<file path="config.mk">
export PLATFORM = ihp-sg13g2
export DESIGN_NAME = mem_request_queue_flat
export DESIGN_NICKNAME = d
export VERILOG_FILES = /design/src/rtl/mem_request_queue_pkg.sv /design/src/rtl/mem_request_queue_if.sv /design/src/rtl/mem_request_queue_fifo.sv /design/src/rtl/mem_request_queue.sv /design/src/flat_wrapper.sv
export SDC_FILE = /design/constraint.sdc
export NUM_CORES = 1
export LEC_CHECK = 0
export BUFFER_PORTS_ARGS = -buffer_cell sg13g2_buf_2
export CORE_MARGIN = 24
export CORE_UTILIZATION = 40
export CTS_CLUSTER_SIZE = 8
export DETAILED_ROUTE_END_ITERATION = 16
export HOLD_SLACK_MARGIN = 0.05
export MAX_ROUTING_LAYER = Metal4
export PLACE_DENSITY_LB_ADDON = 0.2
export SYNTH_ARGS = -nofsm -noshare
export SYNTH_HDL_FRONTEND = slang
export SYNTH_SLANG_ARGS = --single-unit
</file>
<file path="constraint.sdc">
create_clock -name CLK -period 1.35 [get_ports CLK]
set_clock_uncertainty 0.1 [all_clocks]
set_input_delay 0.3375 -clock CLK [delete_from_list [all_inputs] [get_ports CLK]]
set_output_delay 0.3375 -clock CLK [all_outputs]
set_load 0.05 [all_outputs]
</file>
<file path="src/rtl/mem_request_queue_pkg.sv">
`default_nettype none
// +----------------------------------------------------------------------------+
// | Package  : mem_req_pkg                                                     |
// | Purpose  : Shared types for the data-memory request queue: request opcode, |
// |            canonical queue entry and controller state encoding.            |
// | Revision : 1.0 - initial release                                           |
// +----------------------------------------------------------------------------+
package mem_req_pkg;

  // Canonical datapath widths; the queue top re-derives its own entry type
  // from its AW/DW parameters so other widths stay lossless.
  localparam int MREQ_ADDR_W = 32;
  localparam int MREQ_DATA_W = 32;

  typedef enum logic {
    MREQ_LD = 1'b0,
    MREQ_ST = 1'b1
  } mreq_op_t;

  typedef struct packed {
    mreq_op_t               op;
    logic [MREQ_ADDR_W-1:0] addr;
    logic [MREQ_DATA_W-1:0] wdata;
  } mreq_entry_t;

  typedef enum logic [1:0] {
    MRQ_IDLE   = 2'd0,
    MRQ_ACTIVE = 2'd1,
    MRQ_ERROR  = 2'd2
  } mreq_state_t;

  // A simultaneous read+write request is treated as a store.
  function automatic mreq_op_t mreq_op_of(input logic wr);
    return wr ? MREQ_ST : MREQ_LD;
  endfunction

endpackage
`default_nettype wire

</file>
<file path="src/rtl/mem_request_queue_if.sv">
`default_nettype none
// +----------------------------------------------------------------------------+
// | Interface : mem_request_queue_if                                           |
// | Purpose   : Bundles the MEM-stage request side, the memory side and the    |
// |             status flags of mem_request_queue.                             |
// | Ports     : master - MEM stage / memory model (drives requests and dhit)   |
// |             slave  - the queue (drives dREN/dWEN/daddr/dstore and status)  |
// | Revision  : 1.0 - initial release                                          |
// +----------------------------------------------------------------------------+
interface mem_request_queue_if #(
  parameter int AW    = 32,
  parameter int DW    = 32,
  parameter int DEPTH = 4
);
  localparam int c_CW = $clog2(DEPTH) + 1;

  // request side
  logic            advance;
  logic            flush;
  logic            req_rd;
  logic            req_wr;
  logic [AW-1:0]   req_addr;
  logic [DW-1:0]   req_wdata;
  // memory side
  logic            dhit;
  logic            dREN;
  logic            dWEN;
  logic [AW-1:0]   daddr;
  logic [DW-1:0]   dstore;
  // status
  logic            full;
  logic            busy;
  logic [c_CW-1:0] count;
  logic            timeout_err;
  logic            proto_err;

  modport master (
    output advance, flush, req_rd, req_wr, req_addr, req_wdata, dhit,
    input  dREN, dWEN, daddr, dstore, full, busy, count, timeout_err, proto_err
  );

  modport slave (
    input  advance, flush, req_rd, req_wr, req_addr, req_wdata, dhit,
    output dREN, dWEN, daddr, dstore, full, busy, count, timeout_err, proto_err
  );

endinterface
`default_nettype wire

</file>
<file path="src/rtl/mem_request_queue_fifo.sv">
`default_nettype none
// +----------------------------------------------------------------------------+
// | Module   : mreq_fifo                                                       |
// | Purpose  : Circular request store with wrapping pointers and occupancy     |
// |            count. Exposes the head and the entry behind it so the owner    |
// |            can issue back-to-back. Flush drops everything, or everything   |
// |            except the head when the head is already issued.                |
// | Ports    : CLK, nRST        clock, async active-low reset                  |
// |            push_i/entry_i   write one entry (caller guarantees room)       |
// |            pop_i            retire the head                                |
// |            flush_i          discard entries; keep_head_i spares the head   |
// |            head_o, next_o   entry at read pointer and the one after it     |
// |            count_o, full_o, empty_o  occupancy                             |
// | Revision : 1.0 - initial release                                           |
// +----------------------------------------------------------------------------+
module mreq_fifo
  import mem_req_pkg::*;
#(
  parameter int  DEPTH   = 4,
  parameter type ENTRY_T = mreq_entry_t
) (
  input  logic                   CLK,
  input  logic                   nRST,
  input  logic                   push_i,
  input  ENTRY_T                 push_entry_i,
  input  logic                   pop_i,
  input  logic                   flush_i,
  input  logic                   keep_head_i,
  output ENTRY_T                 head_o,
  output ENTRY_T                 next_o,
  output logic [$clog2(DEPTH):0] count_o,
  output logic                   full_o,
  output logic                   empty_o
);

  localparam int c_PW = $clog2(DEPTH);
  localparam int c_CW = c_PW + 1;

  ENTRY_T          mem_q [DEPTH];
  logic [c_PW-1:0] rd_ptr_q, rd_ptr_d;
  logic [c_PW-1:0] wr_ptr_q, wr_ptr_d;
  logic [c_CW-1:0] count_q, count_d;
  logic [c_PW-1:0] w_rd_ptr_nx;

  // DEPTH is a power of two, so plain pointer overflow is the mod-DEPTH wrap.
  assign w_rd_ptr_nx = rd_ptr_q + c_PW'(1);

  always_comb begin
    rd_ptr_d = rd_ptr_q + c_PW'(pop_i);
    wr_ptr_d = wr_ptr_q;
    count_d  = count_q;
    if (flush_i) begin
      if (keep_head_i && !pop_i) begin
        // issued head cannot be aborted: everything behind it goes
        wr_ptr_d = w_rd_ptr_nx;
        count_d  = c_CW'(1);
      end else begin
        wr_ptr_d = rd_ptr_d;
        count_d  = '0;
      end
    end else begin
      wr_ptr_d = wr_ptr_q + c_PW'(push_i);
      count_d  = count_q + c_CW'(push_i) - c_CW'(pop_i);
    end
  end

  always_ff @(posedge CLK or negedge nRST) begin
    if (!nRST) begin
      rd_ptr_q <= '0;
      wr_ptr_q <= '0;
      count_q  <= '0;
    end else begin
      rd_ptr_q <= rd_ptr_d;
      wr_ptr_q <= wr_ptr_d;
      count_q  <= count_d;
    end
  end

  // Storage needs no reset: an entry is only read once count covers it.
  always_ff @(posedge CLK) begin
    if (push_i) begin
      mem_q[wr_ptr_q] <= push_entry_i;
    end
  end

  assign head_o  = mem_q[rd_ptr_q];
  assign next_o  = mem_q[w_rd_ptr_nx];
  assign count_o = count_q;
  assign full_o  = (count_q == c_CW'(DEPTH));
  assign empty_o = (count_q == '0);

endmodule
`default_nettype wire

</file>
<file path="src/rtl/mem_request_queue.sv">
`default_nettype none
// +----------------------------------------------------------------------------+
// | Module   : mem_request_queue                                               |
// | Purpose  : Queues up to DEPTH load/store requests from the MEM stage and   |
// |            presents the head to the data memory on registered              |
// |            dREN/dWEN/daddr/dstore until dhit. Supports flush, a wait       |
// |            watchdog (TIMEOUT cycles) and sticky error status.              |
// | Ports    : CLK   clock, rising edge                                        |
// |            nRST  asynchronous active-low reset                             |
// |            bus   mem_request_queue_if.slave: request, memory, status       |
// | Revision : 1.0 - initial release                                           |
// +----------------------------------------------------------------------------+
module mem_request_queue
  import mem_req_pkg::*;
#(
  parameter int AW      = 32,
  parameter int DW      = 32,
  parameter int DEPTH   = 4,
  parameter int TIMEOUT = 64
) (
  input  logic                CLK,
  input  logic                nRST,
  mem_request_queue_if.slave  bus
);

  localparam int c_CW = $clog2(DEPTH) + 1;
  localparam int c_WW = $clog2(TIMEOUT + 1);

  typedef struct packed {
    mreq_op_t      op;
    logic [AW-1:0] addr;
    logic [DW-1:0] wdata;
  } entry_t;

  mreq_state_t     state_q, state_d;
  logic            dren_q, dren_d;
  logic            dwen_q, dwen_d;
  logic [AW-1:0]   daddr_q, daddr_d;
  logic [DW-1:0]   dstore_q, dstore_d;
  logic [c_WW-1:0] wait_q, wait_d;
  logic            proto_q, proto_d;

  entry_t          w_req_entry, w_head, w_next, w_load_entry;
  logic [c_CW-1:0] w_count;
  logic            w_full, w_empty;
  logic            w_pop, w_try, w_push, w_drop, w_load;

  // A request is only considered while the controller is healthy; flush
  // wins over a same-cycle request.
  assign w_pop  = bus.dhit && (state_q == MRQ_ACTIVE);
  assign w_try  = bus.advance && (bus.req_rd || bus.req_wr) &&
                  (state_q != MRQ_ERROR) && !bus.flush;
  // A pop on the same edge frees the slot, so a full queue can still accept.
  assign w_push = w_try && (!w_full || w_pop);
  assign w_drop = w_try && w_full && !w_pop;

  assign w_req_entry = '{op:    mreq_op_of(bus.req_wr),
                         addr:  bus.req_addr,
                         wdata: bus.req_wdata};

  mreq_fifo #(
    .DEPTH   (DEPTH),
    .ENTRY_T (entry_t)
  ) u_fifo (
    .CLK          (CLK),
    .nRST         (nRST),
    .push_i       (w_push),
    .push_entry_i (w_req_entry),
    .pop_i        (w_pop),
    .flush_i      (bus.flush),
    .keep_head_i  (state_q == MRQ_ACTIVE),
    .head_o       (w_head),
    .next_o       (w_next),
    .count_o      (w_count),
    .full_o       (w_full),
    .empty_o      (w_empty)
  );

  always_comb begin
    state_d      = state_q;
    dren_d       = dren_q;
    dwen_d       = dwen_q;
    daddr_d      = daddr_q;
    dstore_d     = dstore_q;
    wait_d       = wait_q;
    w_load       = 1'b0;
    w_load_entry = w_head;

    unique case (state_q)
      MRQ_IDLE: begin
        // flush in IDLE discards the not-yet-issued head, so don't issue it
        if (!w_empty && !bus.flush) begin
          w_load  = 1'b1;
          state_d = MRQ_ACTIVE;
          wait_d  = '0;
        end
      end
      MRQ_ACTIVE: begin
        if (bus.dhit) begin
          wait_d = '0;
          if ((w_count >= c_CW'(2)) && !bus.flush) begin
            // back-to-back: the entry behind the head goes out on this edge
            w_load       = 1'b1;
            w_load_entry = w_next;
          end else begin
            dren_d  = 1'b0;
            dwen_d  = 1'b0;
            state_d = MRQ_IDLE;
          end
        end else if (wait_q == c_WW'(TIMEOUT - 1)) begin
          dren_d  = 1'b0;
          dwen_d  = 1'b0;
          wait_d  = c_WW'(TIMEOUT);
          state_d = MRQ_ERROR;
        end else begin
          wait_d = wait_q + c_WW'(1);
        end
      end
      MRQ_ERROR: begin
        if (bus.flush) begin
          wait_d  = '0;
          state_d = MRQ_IDLE;
        end
      end
      default: state_d = MRQ_IDLE;
    endcase

    if (w_load) begin
      dren_d   = (w_load_entry.op == MREQ_LD);
      dwen_d   = (w_load_entry.op == MREQ_ST);
      daddr_d  = w_load_entry.addr;
      dstore_d = w_load_entry.wdata;
    end
  end

  assign proto_d = proto_q || w_drop || (w_push && bus.req_rd && bus.req_wr);

  always_ff @(posedge CLK or negedge nRST) begin
    if (!nRST) begin
      state_q  <= MRQ_IDLE;
      dren_q   <= 1'b0;
      dwen_q   <= 1'b0;
      daddr_q  <= '0;
      dstore_q <= '0;
      wait_q   <= '0;
      proto_q  <= 1'b0;
    end else begin
      state_q  <= state_d;
      dren_q   <= dren_d;
      dwen_q   <= dwen_d;
      daddr_q  <= daddr_d;
      dstore_q <= dstore_d;
      wait_q   <= wait_d;
      proto_q  <= proto_d;
    end
  end

  assign bus.dREN        = dren_q;
  assign bus.dWEN        = dwen_q;
  assign bus.daddr       = daddr_q;
  assign bus.dstore      = dstore_q;
  assign bus.full        = w_full;
  assign bus.busy        = !w_empty || (state_q != MRQ_IDLE);
  assign bus.count       = w_count;
  assign bus.timeout_err = (state_q == MRQ_ERROR);
  assign bus.proto_err   = proto_q;

endmodule
`default_nettype wire

</file>
<file path="src/flat_wrapper.sv">
// flat-port wrapper written by rule: the top's interface ports become plain ports
module mem_request_queue_flat import mem_req_pkg::*;
#(
  parameter int AW      = 32,
  parameter int DW      = 32,
  parameter int DEPTH   = 4,
  parameter int TIMEOUT = 64
)
  (CLK, nRST, bus_advance, bus_flush, bus_req_rd, bus_req_wr, bus_req_addr, bus_req_wdata, bus_dhit, bus_dREN, bus_dWEN, bus_daddr, bus_dstore, bus_full, bus_busy, bus_count, bus_timeout_err, bus_proto_err);
  mem_request_queue_if #(.AW(AW), .DW(DW), .DEPTH(DEPTH)) bus_i ();
  input  logic CLK;
  input  logic nRST;
  input wire logic [$bits(bus_i.advance)-1:0] bus_advance;
  input wire logic [$bits(bus_i.flush)-1:0] bus_flush;
  input wire logic [$bits(bus_i.req_rd)-1:0] bus_req_rd;
  input wire logic [$bits(bus_i.req_wr)-1:0] bus_req_wr;
  input wire logic [$bits(bus_i.req_addr)-1:0] bus_req_addr;
  input wire logic [$bits(bus_i.req_wdata)-1:0] bus_req_wdata;
  input wire logic [$bits(bus_i.dhit)-1:0] bus_dhit;
  output wire logic [$bits(bus_i.dREN)-1:0] bus_dREN;
  output wire logic [$bits(bus_i.dWEN)-1:0] bus_dWEN;
  output wire logic [$bits(bus_i.daddr)-1:0] bus_daddr;
  output wire logic [$bits(bus_i.dstore)-1:0] bus_dstore;
  output wire logic [$bits(bus_i.full)-1:0] bus_full;
  output wire logic [$bits(bus_i.busy)-1:0] bus_busy;
  output wire logic [$bits(bus_i.count)-1:0] bus_count;
  output wire logic [$bits(bus_i.timeout_err)-1:0] bus_timeout_err;
  output wire logic [$bits(bus_i.proto_err)-1:0] bus_proto_err;
  assign bus_i.advance = bus_advance;
  assign bus_i.flush = bus_flush;
  assign bus_i.req_rd = bus_req_rd;
  assign bus_i.req_wr = bus_req_wr;
  assign bus_i.req_addr = bus_req_addr;
  assign bus_i.req_wdata = bus_req_wdata;
  assign bus_i.dhit = bus_dhit;
  assign bus_dREN = bus_i.dREN;
  assign bus_dWEN = bus_i.dWEN;
  assign bus_daddr = bus_i.daddr;
  assign bus_dstore = bus_i.dstore;
  assign bus_full = bus_i.full;
  assign bus_busy = bus_i.busy;
  assign bus_count = bus_i.count;
  assign bus_timeout_err = bus_i.timeout_err;
  assign bus_proto_err = bus_i.proto_err;
  mem_request_queue #(.AW(AW), .DW(DW), .DEPTH(DEPTH), .TIMEOUT(TIMEOUT)) u_core (.CLK(CLK), .nRST(nRST), .bus(bus_i));
endmodule
</file>
# --- Yosys cells after proc, flatten, opt, wreduce, memory -nomap -nowiden ---
# Memories as Yosys holds them, arrays and structs flattened.
# Cells that the tools add are included.
totals:
  elab_cells: 90
  mem_bits_rw: 260
  n_memories: 1
  regBits: 83
memory_table:
  columns: ["name", "depth", "word_bits", "read_ports", "rd_ports_with_merged_regs", "write_ports", "line", "text"]
  rows:
  - ["u_core.u_fifo.mem_q", 4, 65, 2, 0, 1, "mem_request_queue_fifo.sv:39", "ENTRY_T mem_q [DEPTH];"]
op_classes:
  n_addsub: 6
  reduce_logical: 30
  eq_ne: 10
  n_mux: 31
  n_lt_le_gt_ge: 1
  bitwise: 1
ops:
  columns: ["cell", "n"]
  rows:
  - ["$mux W65", 3]
  - ["$mux W7", 4]
  - ["$pmux W7 S3", 1]
  - ["$mux W2", 7]
  - ["$mux W1", 13]
  - ["$logic_and A1 B1 Y1", 12]
  - ["$add A7 B1 Y7 const B", 1]
  - ["$eq A7 B6 Y1 const B", 1]
  - ["$ne A3 B2 Y1 const B", 2]
  - ["$pmux W2 S3", 1]
  - ["$reduce_and A3 Y1", 2]
  - ["$reduce_bool A3 Y1", 2]
  - ["$logic_or A1 B1 Y1", 5]
  - ["$add A2 B1 Y2", 2]
  - ["$logic_not A1 Y1", 4]
  - ["$ne A2 B2 Y1 const B", 2]
  - ["$reduce_and A4 Y1", 1]
  - ["$reduce_bool A2 Y1", 2]
  - ["$add A3 B1 Y3", 1]
  - ["$eq A3 B3 Y1 const B", 1]
  - ["$ge A3 B2 Y1 const B", 1]
  - ["$logic_not A3 Y1", 1]
  - ["$mux W3", 1]
  - ["$ne A3 B3 Y1 const B", 1]
  - ["other kinds (8)", 8]

# --- Depth between registers and ports, before layout ---
# Gate-level depths: netlist (run 1).
logic_depth:
  word_depth: 8
  depth_mapped: 10
  ltp_nobuf: 4

# --- Cells and area by module ---
# A second synthesis (run 1) with hierarchy kept.
unflattened:
  hier_cells: 1126
  hier_area_um2: 30401.4
by_module_without_submodules:
  columns: ["mod", "area_per_inst_um2", "cells_per_inst", "n_inst", "seq_area_each_um2"]
  rows:
  - ["mreq_fifo", 24195.0, 759, 1, 13080.0]
  - ["mem_request_queue", 6206.5, 367, 1, 3723.1]

# --- Least setup slack after synthesis (run 1) ---
# No wires, ideal clock.
synth_path:
  kind: "input to register"
  start: "input port bus_dhit"
  end: "memory u_core.u_fifo.mem_q[1][25] (netlist name)"
  path_slack_ns: -0.102
  t_required_ns: 1.128
  path_stages: 10
  setup_ns: 0.122
  arrival_time_ns: 1.231
  cell_sequence: "buf_8 -> nand3b_1 -> buf_4 -> nand3_1 -> buf_8 -> nand4_1 -> buf_2 -> buf_8 -> buf_16 -> mux2_1"
synth_between:
  elab_chain_cells: 5
synth_lines:
  columns: ["item", "line", "text"]
  rows:
  - ["from (decl)", "flat_wrapper.sv:19", "input wire logic [$bits(bus_i.dhit)-1:0] bus_dhit;"]
  - ["$logic_and A1 B1 Y1", "mem_request_queue.sv:50", "assign w_pop = bus.dhit && (state_q == MRQ_ACTIVE);"]
  - ["$logic_or A1 B1 Y1", "mem_request_queue.sv:54", "assign w_push = w_try && (!w_full || w_pop);"]
  - ["$logic_and A1 B1 Y1", "mem_request_queue.sv:54", null]
  - ["$mux W1", "mem_request_queue_fifo.sv:81", "if (push_i) begin"]
  - ["$mux W1 (implied by the code)", "mem_request_queue_fifo.sv:82", "mem_q[wr_ptr_q] <= push_entry_i;"]
  - ["to (decl)", "mem_request_queue_fifo.sv:39", null]
# No other way between the ends.

# --- Final worst setup path (run 1) ---
layout_path:
  start: "register u_core.state_q[1]"
  end: "memory u_core.u_fifo.mem_q[1][53] (netlist name)"
layout_between:
  elab_chain_cells: 6
  word_cells_on_any_way: 9
  classes_between: "eq/ne (2); mux (2); reduce/logical (5)"
layout_lines:
  columns: ["item", "line", "text"]
  rows:
  - ["from (decl)", "mem_request_queue.sv:35", "mreq_state_t state_q, state_d;"]
  - ["from (signal assigned)", "mem_request_queue.sv:148", "state_q <= state_d;"]
  - ["$ne A2 B2 Y1 or $eq A2 B1 Y1 (tied branches)", "mem_request_queue.sv:52, mem_request_queue.sv:50", null]
  - ["$logic_and A1 B1 Y1 (on tied branches)", "mem_request_queue.sv:51, mem_request_queue.sv:50", null]
  - ["$logic_and A1 B1 Y1 or $logic_or A1 B1 Y1 (tied branches)", "mem_request_queue.sv:52, mem_request_queue.sv:54", null]
  - ["$logic_and A1 B1 Y1 *", "mem_request_queue.sv:54", null]
  - ["$mux W1 *", "mem_request_queue_fifo.sv:81", null]
  - ["$mux W1 (implied by the code) *", "mem_request_queue_fifo.sv:82", null]
# Every way passes the cells marked *; elsewhere a longest branch is shown, timed or not.

==> results of run 1 <==
==> worst paths after layout <==
check / endpoint / slack [ns] / depth (start not counted)
worst max-delay path: u_core.u_fifo.mem_q[1][53] / -0.13 / 9
worst min-delay path: u_core.u_fifo.mem_q[3][38] / 0.18 / 2
worst max register to register: u_core.u_fifo.mem_q[1][53] / -0.13 / 9
worst min register to register: u_core.bus.proto_err / 0.19 / 1
max in group asynchronous: u_core.bus.daddr[13] / 0.56 / 3
min in group asynchronous: u_core.bus.dstore[31] / 0.28 / 2
==> critical path, cell delays in order (launching register included) <==
cell and delay (ns):
dfrbpq_2 0.18, nor2b_2 0.09, nor3_2 0.16, buf_2 0.13, nand4_1 0.16, buf_2 0.15, buf_16 0.09, buf_8 0.08
buf_16 0.07, mux2_1 0.13
==> kinds of logic after synthesis <==
family                 synth area share [%]
buffers and inverters                  6.95
AND/OR/NAND/NOR                        3.86
other                                0.0230
AO/OA/AOI/OAI                          4.57
XOR/XNOR                              0.276
multiplexers                           31.0
flip-flops                             53.3
==> layer usage <==
metal,track usage [%],part of all wire [%],up-vias
Metal5,-,0,-
Metal4,0,0.79,0
Metal3,12.0,46,69
Metal2,16.7,53,4888
Metal1,-,-,5874
==> state kept, by name (all words and copies together) (netlist names) <==
| signal | cells |
|---|---|
| u_core.bus.dstore | 32 |
| u_core.u_fifo.mem_q | 260 |
| u_core.u_fifo.count_o | 3 |
| u_core.u_fifo.wr_ptr_q | 2 |
| u_core.wait_q | 7 |
| u_core.state_q | 2 |
| u_core.bus.proto_err | 1 |
| u_core.bus.dREN | 1 |
| u_core.u_fifo.rd_ptr_q | 2 |
| u_core.bus.daddr | 32 |
| u_core.bus.dWEN | 1 |
==> synthesized netlist by cell type, types with 6 or more instances <==
cell type,n
dfrbpq_1,343
mux2_1,265
mux4_1,130
nand2_1,71
inv_1,66
a22oi_1,61
a21oi_1,59
buf_2,43
buf_1,31
nor3_1,20
buf_16,17
nor2_1,15
buf_8,12
buf_4,11
nor2b_1,11
o21ai_1,11
a21o_1,9
nand3_1,7
xnor2_1,6
==> area by class of cell <==
cell class / count / area share, %
sequential: 343 / 40.3
multi-input combinational: 689 / 30.6
timing repair buffer: 400 / 17.4
clock buffer: 57 / 6.21
tie: 260 / 4.53
inverter: 66 / 0.862
clock inverter: 1 / 0.0131
==> per-stage QoR <==
stage | TNS [ns] | instance area (sq um)
after floorplan | -13.89 | 33600
after global placement | -73.79 | 36000
after detailed placement | -82.15 | 36000
after CTS | -0.193 | 39400
after global routing | -38.32 | 41700
final | -10.0 | 41700
==> power by group through the flow <==
stage | clock, W | combinational [W] | sequential [W]
3_3_place_gp | 0 | 0.0150 | 0.0225
6_report | 0.00924 | 0.0160 | 0.0225
3_5_place_dp | 0 | 0.0151 | 0.0226
4_1_cts | 0.00933 | 0.0155 | 0.0225
2_1_floorplan | 0 | 0.0103 | 0.0231
5_1_grt | 0.00972 | 0.0171 | 0.0230
==> repair_timing <==
action                                 4_1_cts  5_1_grt
setup endpoints to repair                  293      327
setup buffers                               22       28
gates resized for setup                     65      188
hold buffers                                 0        0
endpoints found under the hold margin        0        0
pin swaps                                   11       49
==> run summary, run 1 <==
worst vdd ir: 9.45 mV
Port Buffer Count: 143
die area: 0.108 sq mm
power density cells: 1150 mW/mm^2
Area Overhead vs Synth: 32.3%
synthesized area: 0.0315 sq mm
Yosys warning total: 1
Core Box Area: 0.0774 sq mm
CP endpoint kind: register
sequential power share: 47.1%
Routed WL: 59,400 microns
Skew-Pair Late Insertion Delay: 0.28 ns
DR vias/cell: 5.96
H-tree levels: 3
Pins Over Slew Limit: 0
share of the synthesized area in the top cell type: 53.3%
number of setup violations in the final report: 212
GRT Util Overall: 9.75%
wire length on Metal3: 27,300 microns
GPL Wtd Cong: 0.623
vias in the first global route: 12,000
Worst setup startpoint: u_core.state_q[1]
WL per Instance: 32.7 microns
initial antenna violation count: 0
Die Span X: 329 microns
max-cap violations: 0
Final Util: 53.9%
layout cell share with drive strength beyond 1: 24.1%
post-route worst setup slack: -0.127 ns
Sw Pwr: 0.0117 W
clock sink count: 343
Root Buffer Master: buf_16
tap cells: 0
Mean Syn Cell Area: 26.0 sq um
max-fanout violation count: 0
CP Max Fanout: 7
number of I/O pins: 144
most common flop cell mapped by yosys: dfrbpq_1
flop and latch count out of synthesis: 343
multi-input logic area: 0.0127 sq mm
status: finished, violations left
pre-CTS setup slack: -0.330 ns
Clock power frac: 19.4%
clk buf depth: 3
fmax: 677 MHz
Gate power share: 33.5%
Die H: 329 microns
Yosys cell types: 30
worst path required time: 1.41 ns
total power: 0.0478 W
Final period util: 109%
Nets: 1,883
commonest non-fill, non-tap cell in the layout: dfrbpq_1
Final Hold Slack: 0.176 ns
non-filler cells, final: 1,816
Sw Ratio: 24.5%
Synth Instances: 1,213
Hold Path Class: primary input to register
largest net degree at the start of global routing: 9
unrepaired setup endpoints after global routing: yes
1st-pass router iterations: 4
dpl cells: 1,714
leakage: 2630 nW
Reg area: 0.0168 sq mm
post-synthesis sequential area ratio: 53.3%
failing checks: negative setup slack
Max-slew headroom: 89.7%
Residual DRC: 0
Critical Path Start Type: register
CTS tree: done
Hold Vio Cnt, Final: 0
R2R Path Start: u_core.state_q[1]
Detail Placement HPWL: 44,200 microns
Worst Tran Pin Value: 0.259 ns
most frequent cells in the layout: dfrbpq_1, mux2_1, tiehi, buf_2, buf_16
Initial Util: 40.7%
synth top area cells: dfrbpq_1, mux4_1, mux2_1
Synth area leader: dfrbpq_1
Num CTS Buffers: 52
Metal2 WL: 31,600 microns
Metal4 WL: 469 microns
via count: 10,800
CTS clk-pin slew, worst paths: 0.02 ns
internal power: 0.0360 W
Row Count: 73
CP arrival: 1.54 ns
Remaining Overflow, GRT: 0
Filler cells: 3,904
worst hold start: bus_req_addr[6]
global-route wire length before repair: 89,100 microns
First DRT Iteration DRCs: 330
Final min period: 1.48 ns
Crit Path Category: register to register
ANT cells: 0
post-route ant nets: 0
Note: power is estimated with default switching activity, not from simulation.
==> run 2, diff against run 1 <==
- PLACE_DENSITY: unset -> 0.66
- PLACE_DENSITY_LB_ADDON: 0.2 -> unset
- SYNTH_HIERARCHICAL: unset -> 1
==> run 2 against run 1 <==
  * The run still ends with negative setup slack unresolved
  * First-iteration DRC count grew 35%
  * Fmax shrank 3.7%
  * Utilization grew 0.086 points
  * Routed wire length shrank 2.2%
  * Sequential cell count is the same
  * Hold slack lost 0.059 ns
  * Sequential share of layout area grew 1.2 points
  * Count of clock-buffer cells in the layout is the same
  * Critical path type unchanged
  * Largest power group unchanged
  * Highest routed layer unchanged
==> run summary, run 2 <==
WL per Instance: 33.4 microns
Critical Path Start Type: register
Largest register FFs: 260
internal power: 0.0359 W
Area Overhead vs Synth: 33.1%
unrepaired setup endpoints after global routing: yes
status: finished, violations left
synth top area cells: dfrbpq_1, mux4_1, mux2_1
failing checks: negative setup slack
commonest non-fill, non-tap cell in the layout: dfrbpq_1
global-route wire length before repair: 87,100 microns
clock sink count: 343
largest net degree at the start of global routing: 9
Gate power share: 33.9%
Max-slew headroom: 88.3%
cell family with most CP delay: buffers and inverters
H-tree levels: 3
Hold Buf Count CTS: 0
Hold Vio Cnt, Final: 0
Worst Tran Pin Value: 0.293 ns
Setup TNS: -39.96 ns
most flop-heavy register: u_core/u_fifo/mem_q
tap cells: 0
Yosys cell types: 31
Routed WL: 58,100 microns
initial antenna violation count: 0
largest stage delay on the critical path: 0.19 ns
synthesized area: 0.0304 sq mm
CTS tree: done
ANT cells: 0
worst vdd ir: 14.6 mV
Port Buffer Count: 143
CTS clk-pin slew, worst paths: 0.03 ns
Residual DRC: 0
post-synthesis sequential area ratio: 55.3%
Row Count: 72
pre-CTS setup slack: -0.668 ns
share of the synthesized area in the top cell type: 55.3%
Skew-Pair Late Insertion Delay: 0.33 ns
First DRT Iteration DRCs: 446
Filler cells: 3,728
critical path's slowest cell: dfrbpq_2
number of setup violations in the final report: 322
CP bufs+invs: 4
most common cell in the netlist: dfrbpq_1
via count: 10,600
CP Max Fanout: 6
Final Hold Slack: 0.117 ns
GPL Wtd Cong: 0.594
Sw Pwr: 0.0114 W
commonest cells in the netlist: dfrbpq_1, mux2_1, mux4_1
Root Buffer Master: buf_8
1st-pass router iterations: 6
CP arrival: 1.64 ns
Remaining Overflow, GRT: 0
DR vias/cell: 6.07
most frequent cells in the layout: dfrbpq_1, mux2_1, tiehi, buf_2, mux4_1
sequential power share: 47.9%
Mean Syn Cell Area: 27.0 sq um
most common flop cell mapped by yosys: dfrbpq_1
max-cap violations: 0
die area: 0.105 sq mm
Yosys warning total: 5
post-route ant nets: 0
Final period util: 114%
Die H: 324 microns
Die Span X: 324 microns
Core Box Area: 0.0750 sq mm
Pins Over Slew Limit: 0
clk buf depth: 3
Synth area leader: dfrbpq_1
Hold Path Class: primary input to register
flop and latch count out of synthesis: 343
Crit Path Category: register to register
Initial Util: 40.5%
leakage: 2550 nW
Final min period: 1.53 ns
fmax: 652 MHz
power density cells: 1170 mW/mm^2
vias in the first global route: 11,600
total power: 0.0473 W
Clock power frac: 18.2%
post-route worst setup slack: -0.184 ns
Cell Chain, Critical Path: nor2b_2 > nor3_2 > o21ai_1 > a21oi_2 > inv_2 > nor3_2 > buf_8 > buf_16 > buf_16 > mux2_1
Num CTS Buffers: 52
worst path required time: 1.45 ns
GRT Util Overall: 9.82%
layout cell share with drive strength beyond 1: 24.0%
Detail Placement HPWL: 42,500 microns
Sw Ratio: 24.1%
Nets: 1,808
CP endpoint kind: register
number of I/O pins: 144
max-fanout violation count: 0
Synth Instances: 1,126
-- run 2: cell count changes after synthesis, moves of 16 or more --
cell     previous run  this run
a21oi_1            59        10
buf_8              12        28
nand2_1            71        15
buf_16             17         0
nor3_1             20         2
o21ai_1            11        77
-- run 2: cell type report --
type	count	area, sq um	area share, %
tie	260	1890	4.66
sequential	343	16800	41.6
clock buffer	57	2390	5.91
timing repair buffer	385	6890	17.0
clock inverter	1	5.44	0.0135
multi-input combinational	622	12100	29.8
inverter	73	401	0.991
-- run 2: logic make-up (layout without fill, tap and decap cells) --
kind of cell / count (synthesis) / in the layout / share of synthesized area (%)
muxes: 395 / 395 / 32.1
DFF: 343 / 343 / 55.3
buffers and inverters: 160 / 516 / 5.28
AOI/OAI and AO/OA: 154 / 154 / 5.00
and+or+nand+nor: 67 / 67 / 2.03
xor gates and xnor gates: 6 / 6 / 0.286
other: 1 / 260 / 0.0239
-- run 2: final timing paths --
| path | startpoint | endpoint | slack (ns) | cells after the start |
|---|---|---|---|---|
| setup / recovery | u_core/state_q[1] | u_core/u_fifo/mem_q[0][52] | -0.18 | 10 |
| hold / removal | bus_req_addr[14] | u_core/u_fifo/mem_q[1][46] | 0.12 | 2 |
| setup reg to reg | u_core/state_q[1] | u_core/u_fifo/mem_q[0][52] | -0.18 | 10 |
| hold reg to reg | u_core/bus.daddr[8] | u_core/bus.daddr[8] | 0.19 | 2 |
| max in group asynchronous | nRST | u_core/bus.daddr[0] | 0.64 | 3 |
| min in group asynchronous | nRST | u_core/bus.daddr[19] | 0.20 | 1 |
-- run 2: what timing repair did --
item                                    in CTS  in global routing
gates resized for setup                    126                 69
setup buffers                               29                 28
endpoints found under the setup margin     312                345
pin swaps                                   14                 21
-- run 2: through the flow --
step | instances | util (%) | area [sq um]
after floorplan | 1385 | - | 32700
after global placement | 1637 | 47.4 | 35500
after detailed placement | 1639 | 47.4 | 35500
after CTS | 1726 | 52.8 | 39600
after global routing | 1741 | 54.0 | 40500
final | 1741 | 54.0 | 40500
-- run 2: power groups by stage --
stage / Clock [W] / Sequential [W] / Combinational [W]
2_1_floorplan: 0 / 0.0232 / 0.0102
3_3_place_gp: 0 / 0.0226 / 0.0146
3_5_place_dp: 0 / 0.0228 / 0.0148
4_1_cts: 0.00872 / 0.0227 / 0.0157
5_1_grt: 0.00909 / 0.0231 / 0.0170
6_report: 0.00863 / 0.0227 / 0.0160
-- run 2: metal layers --
layer / part of all wire [%] / vias up / global-route usage [%] / routed length, microns
Metal1: - / 5625 / - / -
Metal2: 55 / 4873 / 17.2 / 31900
Metal3: 44 / 77 / 11.8 / 25800
Metal4: 0.72 / 0 / 0 / 419
Metal5: 0 / - / - / 0
-- run 2: worst register-to-register path: stages, from the launching register on --
cell	delay (ns)
dfrbpq_2	0.19
nor2b_2	0.10
nor3_2	0.09
o21ai_1	0.10
a21oi_2	0.18
inv_2	0.07
nor3_2	0.12
buf_8	0.13
buf_16	0.09
buf_16	0.08
mux2_1	0.16
==> run 3, diff against run 2 <==
- ABC_AREA: unset -> 1
- PLACE_DENSITY: 0.66 -> 0.65
- SKIP_CTS_REPAIR_TIMING: unset -> 1
==> run 3 against run 2 <==
  * Routed wire length up 31%
  * Combinational power rose by 11%
  * Count of clock-buffer cells in the layout is the same
  * Sequential power hardly changed
  * Synthesized cell count is 85% higher
  * The flow still finishes with violations (negative setup slack)
  * Fmax fell by 3.0%
  * Utilization rose by 1.9 points
  * Largest power group unchanged
  * Sequential cell count unchanged
  * Setup slack worse by 0.048 ns
  * Critical path depth up 4
  * Power grew 5.1%
==> run summary, run 3 <==
CP Max Fanout: 8
Final Hold Slack: 0.124 ns
fmax: 632 MHz
Synth Instances: 2,086
Crit Path Category: register to register
CP dominant cell by count: buf_8
vias in the first global route: 16,500
most flop-heavy register: u_core/u_fifo/mem_q
Port Buffer Count: 143
layout cell share with drive strength beyond 1: 23.0%
WL per Instance: 27.2 microns
1st-pass router iterations: 5
reg2reg setup slack: -0.23 ns
Yosys cell types: 28
post-synthesis sequential area ratio: 51.8%
Yosys warning total: 5
largest family of logic cells by synthesized area: compound AO/OA/AOI/OAI gates
Residual DRC: 0
Area Overhead vs Synth: 36.9%
Root Buffer Master: buf_16
Cell Chain, Critical Path: inv_2 > nor2_2 > inv_1 > and3_1 > o21ai_1 > a21oi_2 > buf_8 > inv_8 > nor3_2 > buf_8 > buf_8 > buf_1 > nor2_1 > a21oi_2
Row Count: 74
unrepaired setup endpoints after global routing: yes
Critical Path Start Type: register
CP endpoint kind: register
GPL Wtd Cong: 0.635
largest stage delay on the critical path: 0.18 ns
synthesized-area fraction occupied by ao, oa, aoi and oai cells: 21.0%
global-route wire length before repair: 113,000 microns
clock sink count: 343
Simple-Gate Fraction of Synth Area: 16.1%
largest net degree at the start of global routing: 9
xor/xnor share of the synthesized area: 0.268%
GRT Util Overall: 11.7%
Max-slew headroom: 91.2%
post-route worst setup slack: -0.232 ns
share of the synthesized area in the top cell type: 51.8%
number of I/O pins: 144
failing checks: negative setup slack
Cell Area, Placed: 0.0383 sq mm
post-route ant nets: 0
Largest register FFs: 260
Core Box Area: 0.0796 sq mm
status: finished, violations left
synth top area cells: dfrbpq_1, nand2_1, o21ai_1
Detail Placement HPWL: 56,800 microns
worst vdd ir: 29.8 mV
die area: 0.111 sq mm
Num CTS Buffers: 52
number of setup violations in the final report: 270
CTS tree: done
clk buf depth: 3
power density cells: 1120 mW/mm^2
CTS clk-pin slew, worst paths: 0.02 ns
First DRT Iteration DRCs: 795
H-tree levels: 3
Remaining Overflow, GRT: 0
Final period util: 117%
max-cap violations: 0
CP arrival: 1.64 ns
tap cells: 0
Die H: 333 microns
multi-input logic area: 0.0127 sq mm
critical path's slowest cell: dfrbpq_2
mux share of post-synthesis cell area: 0%
commonest cells in the netlist: nand2_1, dfrbpq_1, o21ai_1
Mean Syn Cell Area: 15.6 sq um
Filler cells: 4,201
Reg area: 0.0168 sq mm
via count: 16,700
Initial Util: 40.8%
Routed WL: 75,900 microns
final instance area: 0.0445 sq mm
Nets: 2,859
flop and latch count out of synthesis: 343
max-fanout violation count: 0
Skew-Pair Late Insertion Delay: 0.29 ns
Pins Over Slew Limit: 0
commonest non-fill, non-tap cell in the layout: nand2_1
Worst Tran Pin Value: 0.221 ns
Die Span X: 333 microns
Final min period: 1.58 ns
leakage: 2600 nW
most frequent cells in the layout: nand2_1, dfrbpq_1, o21ai_1, tiehi, a21oi_1
most common cell in the netlist: nand2_1
cell family with most CP delay: buffers and inverters
Hold Path Class: primary input to register
Hold Vio Cnt, Final: 0
ANT cells: 0
initial antenna violation count: 0
most common flop cell mapped by yosys: dfrbpq_1
worst path required time: 1.41 ns
CP bufs+invs: 7
DR vias/cell: 5.97
Synth area leader: dfrbpq_1
synthesized area: 0.0325 sq mm
## run 3: changes by cell type in the layout (fill, tap and decap cells not counted), sizes merged, moves of 11 or more
cell	change
o21ai	+234
nor2b	-11
nand2	+473
mux4	-130
nand3	+49
a22oi	+110
nand2b	+44
mux2	-265
inv	+104
nor2	+75
buf	+164
a21oi	+219
## run 3: through the flow
step,total power (W),TNS [ns],setup slack (ns),instances,utilization (%)
after floorplan,0.0330,-10.38,-0.0670,2345,-
after global placement,0.0379,-84.80,-0.353,2683,48.0
after detailed placement,0.0385,-90.58,-0.522,2685,48.0
after CTS,0.0479,-26.80,-0.280,2743,51.3
after global routing,0.0522,-68.34,-0.309,2792,55.8
final,0.0497,-42.79,-0.232,2792,55.8
## run 3: logic make-up after synthesis
logic type                Yosys count
AOI/OAI and AO/OA                 715
xor gates and xnor gates            6
buffers and inverters             337
DFF                               343
other                               1
and+or+nand+nor                   684
## run 3: layout make-up
type	count	share of cell area, %
flip-flops and latches	343	37.8
multi-input cells	1405	28.7
clock buffers	57	5.82
inverters	177	2.33
tie cells	260	4.24
repair buffers	549	21.1
clock inverters	1	0.0122
## run 3: power breakdown
part	internal, W	total (W)	switching, W
Clock	0.00614	0.00926	0.00312
Sequential	0.0203	0.0227	0.00246
Combinational	0.00794	0.0178	0.00982
## run 3: final timing paths
| check | start | to | depth (start not counted) |
|---|---|---|---|
| worst min register to register | u_core/bus.proto_err | u_core/bus.proto_err | 2 |
| worst min-delay path | bus_req_wdata[8] | u_core/u_fifo/mem_q[1][8] | 3 |
| max in group asynchronous | nRST | u_core/bus.daddr[27] | 3 |
| min in group asynchronous | nRST | u_core/bus.proto_err | 1 |
| worst max-delay path | u_core/state_q[1] | u_core/u_fifo/mem_q[1][42] | 14 |
| worst max register to register | u_core/state_q[1] | u_core/u_fifo/mem_q[1][42] | 14 |
## run 3: worst register-to-register path, stage delays in order (launching register included)
cell	delay, ns
dfrbpq_2	0.18
inv_2	0.03
nor2_2	0.03
inv_1	0.03
and3_1	0.11
o21ai_1	0.08
a21oi_2	0.12
buf_8	0.11
inv_8	0.03
nor3_2	0.18
buf_8	0.15
buf_8	0.09
buf_1	0.09
nor2_1	0.05
a21oi_2	0.06
## run 3: metal layers
layer,vias up,track usage [%],routed length [microns]
Metal5,-,-,0
Metal2,7583,19.7,38200
Metal3,630,14.5,34400
Metal1,8464,-,-
Metal4,0,0.297,3300
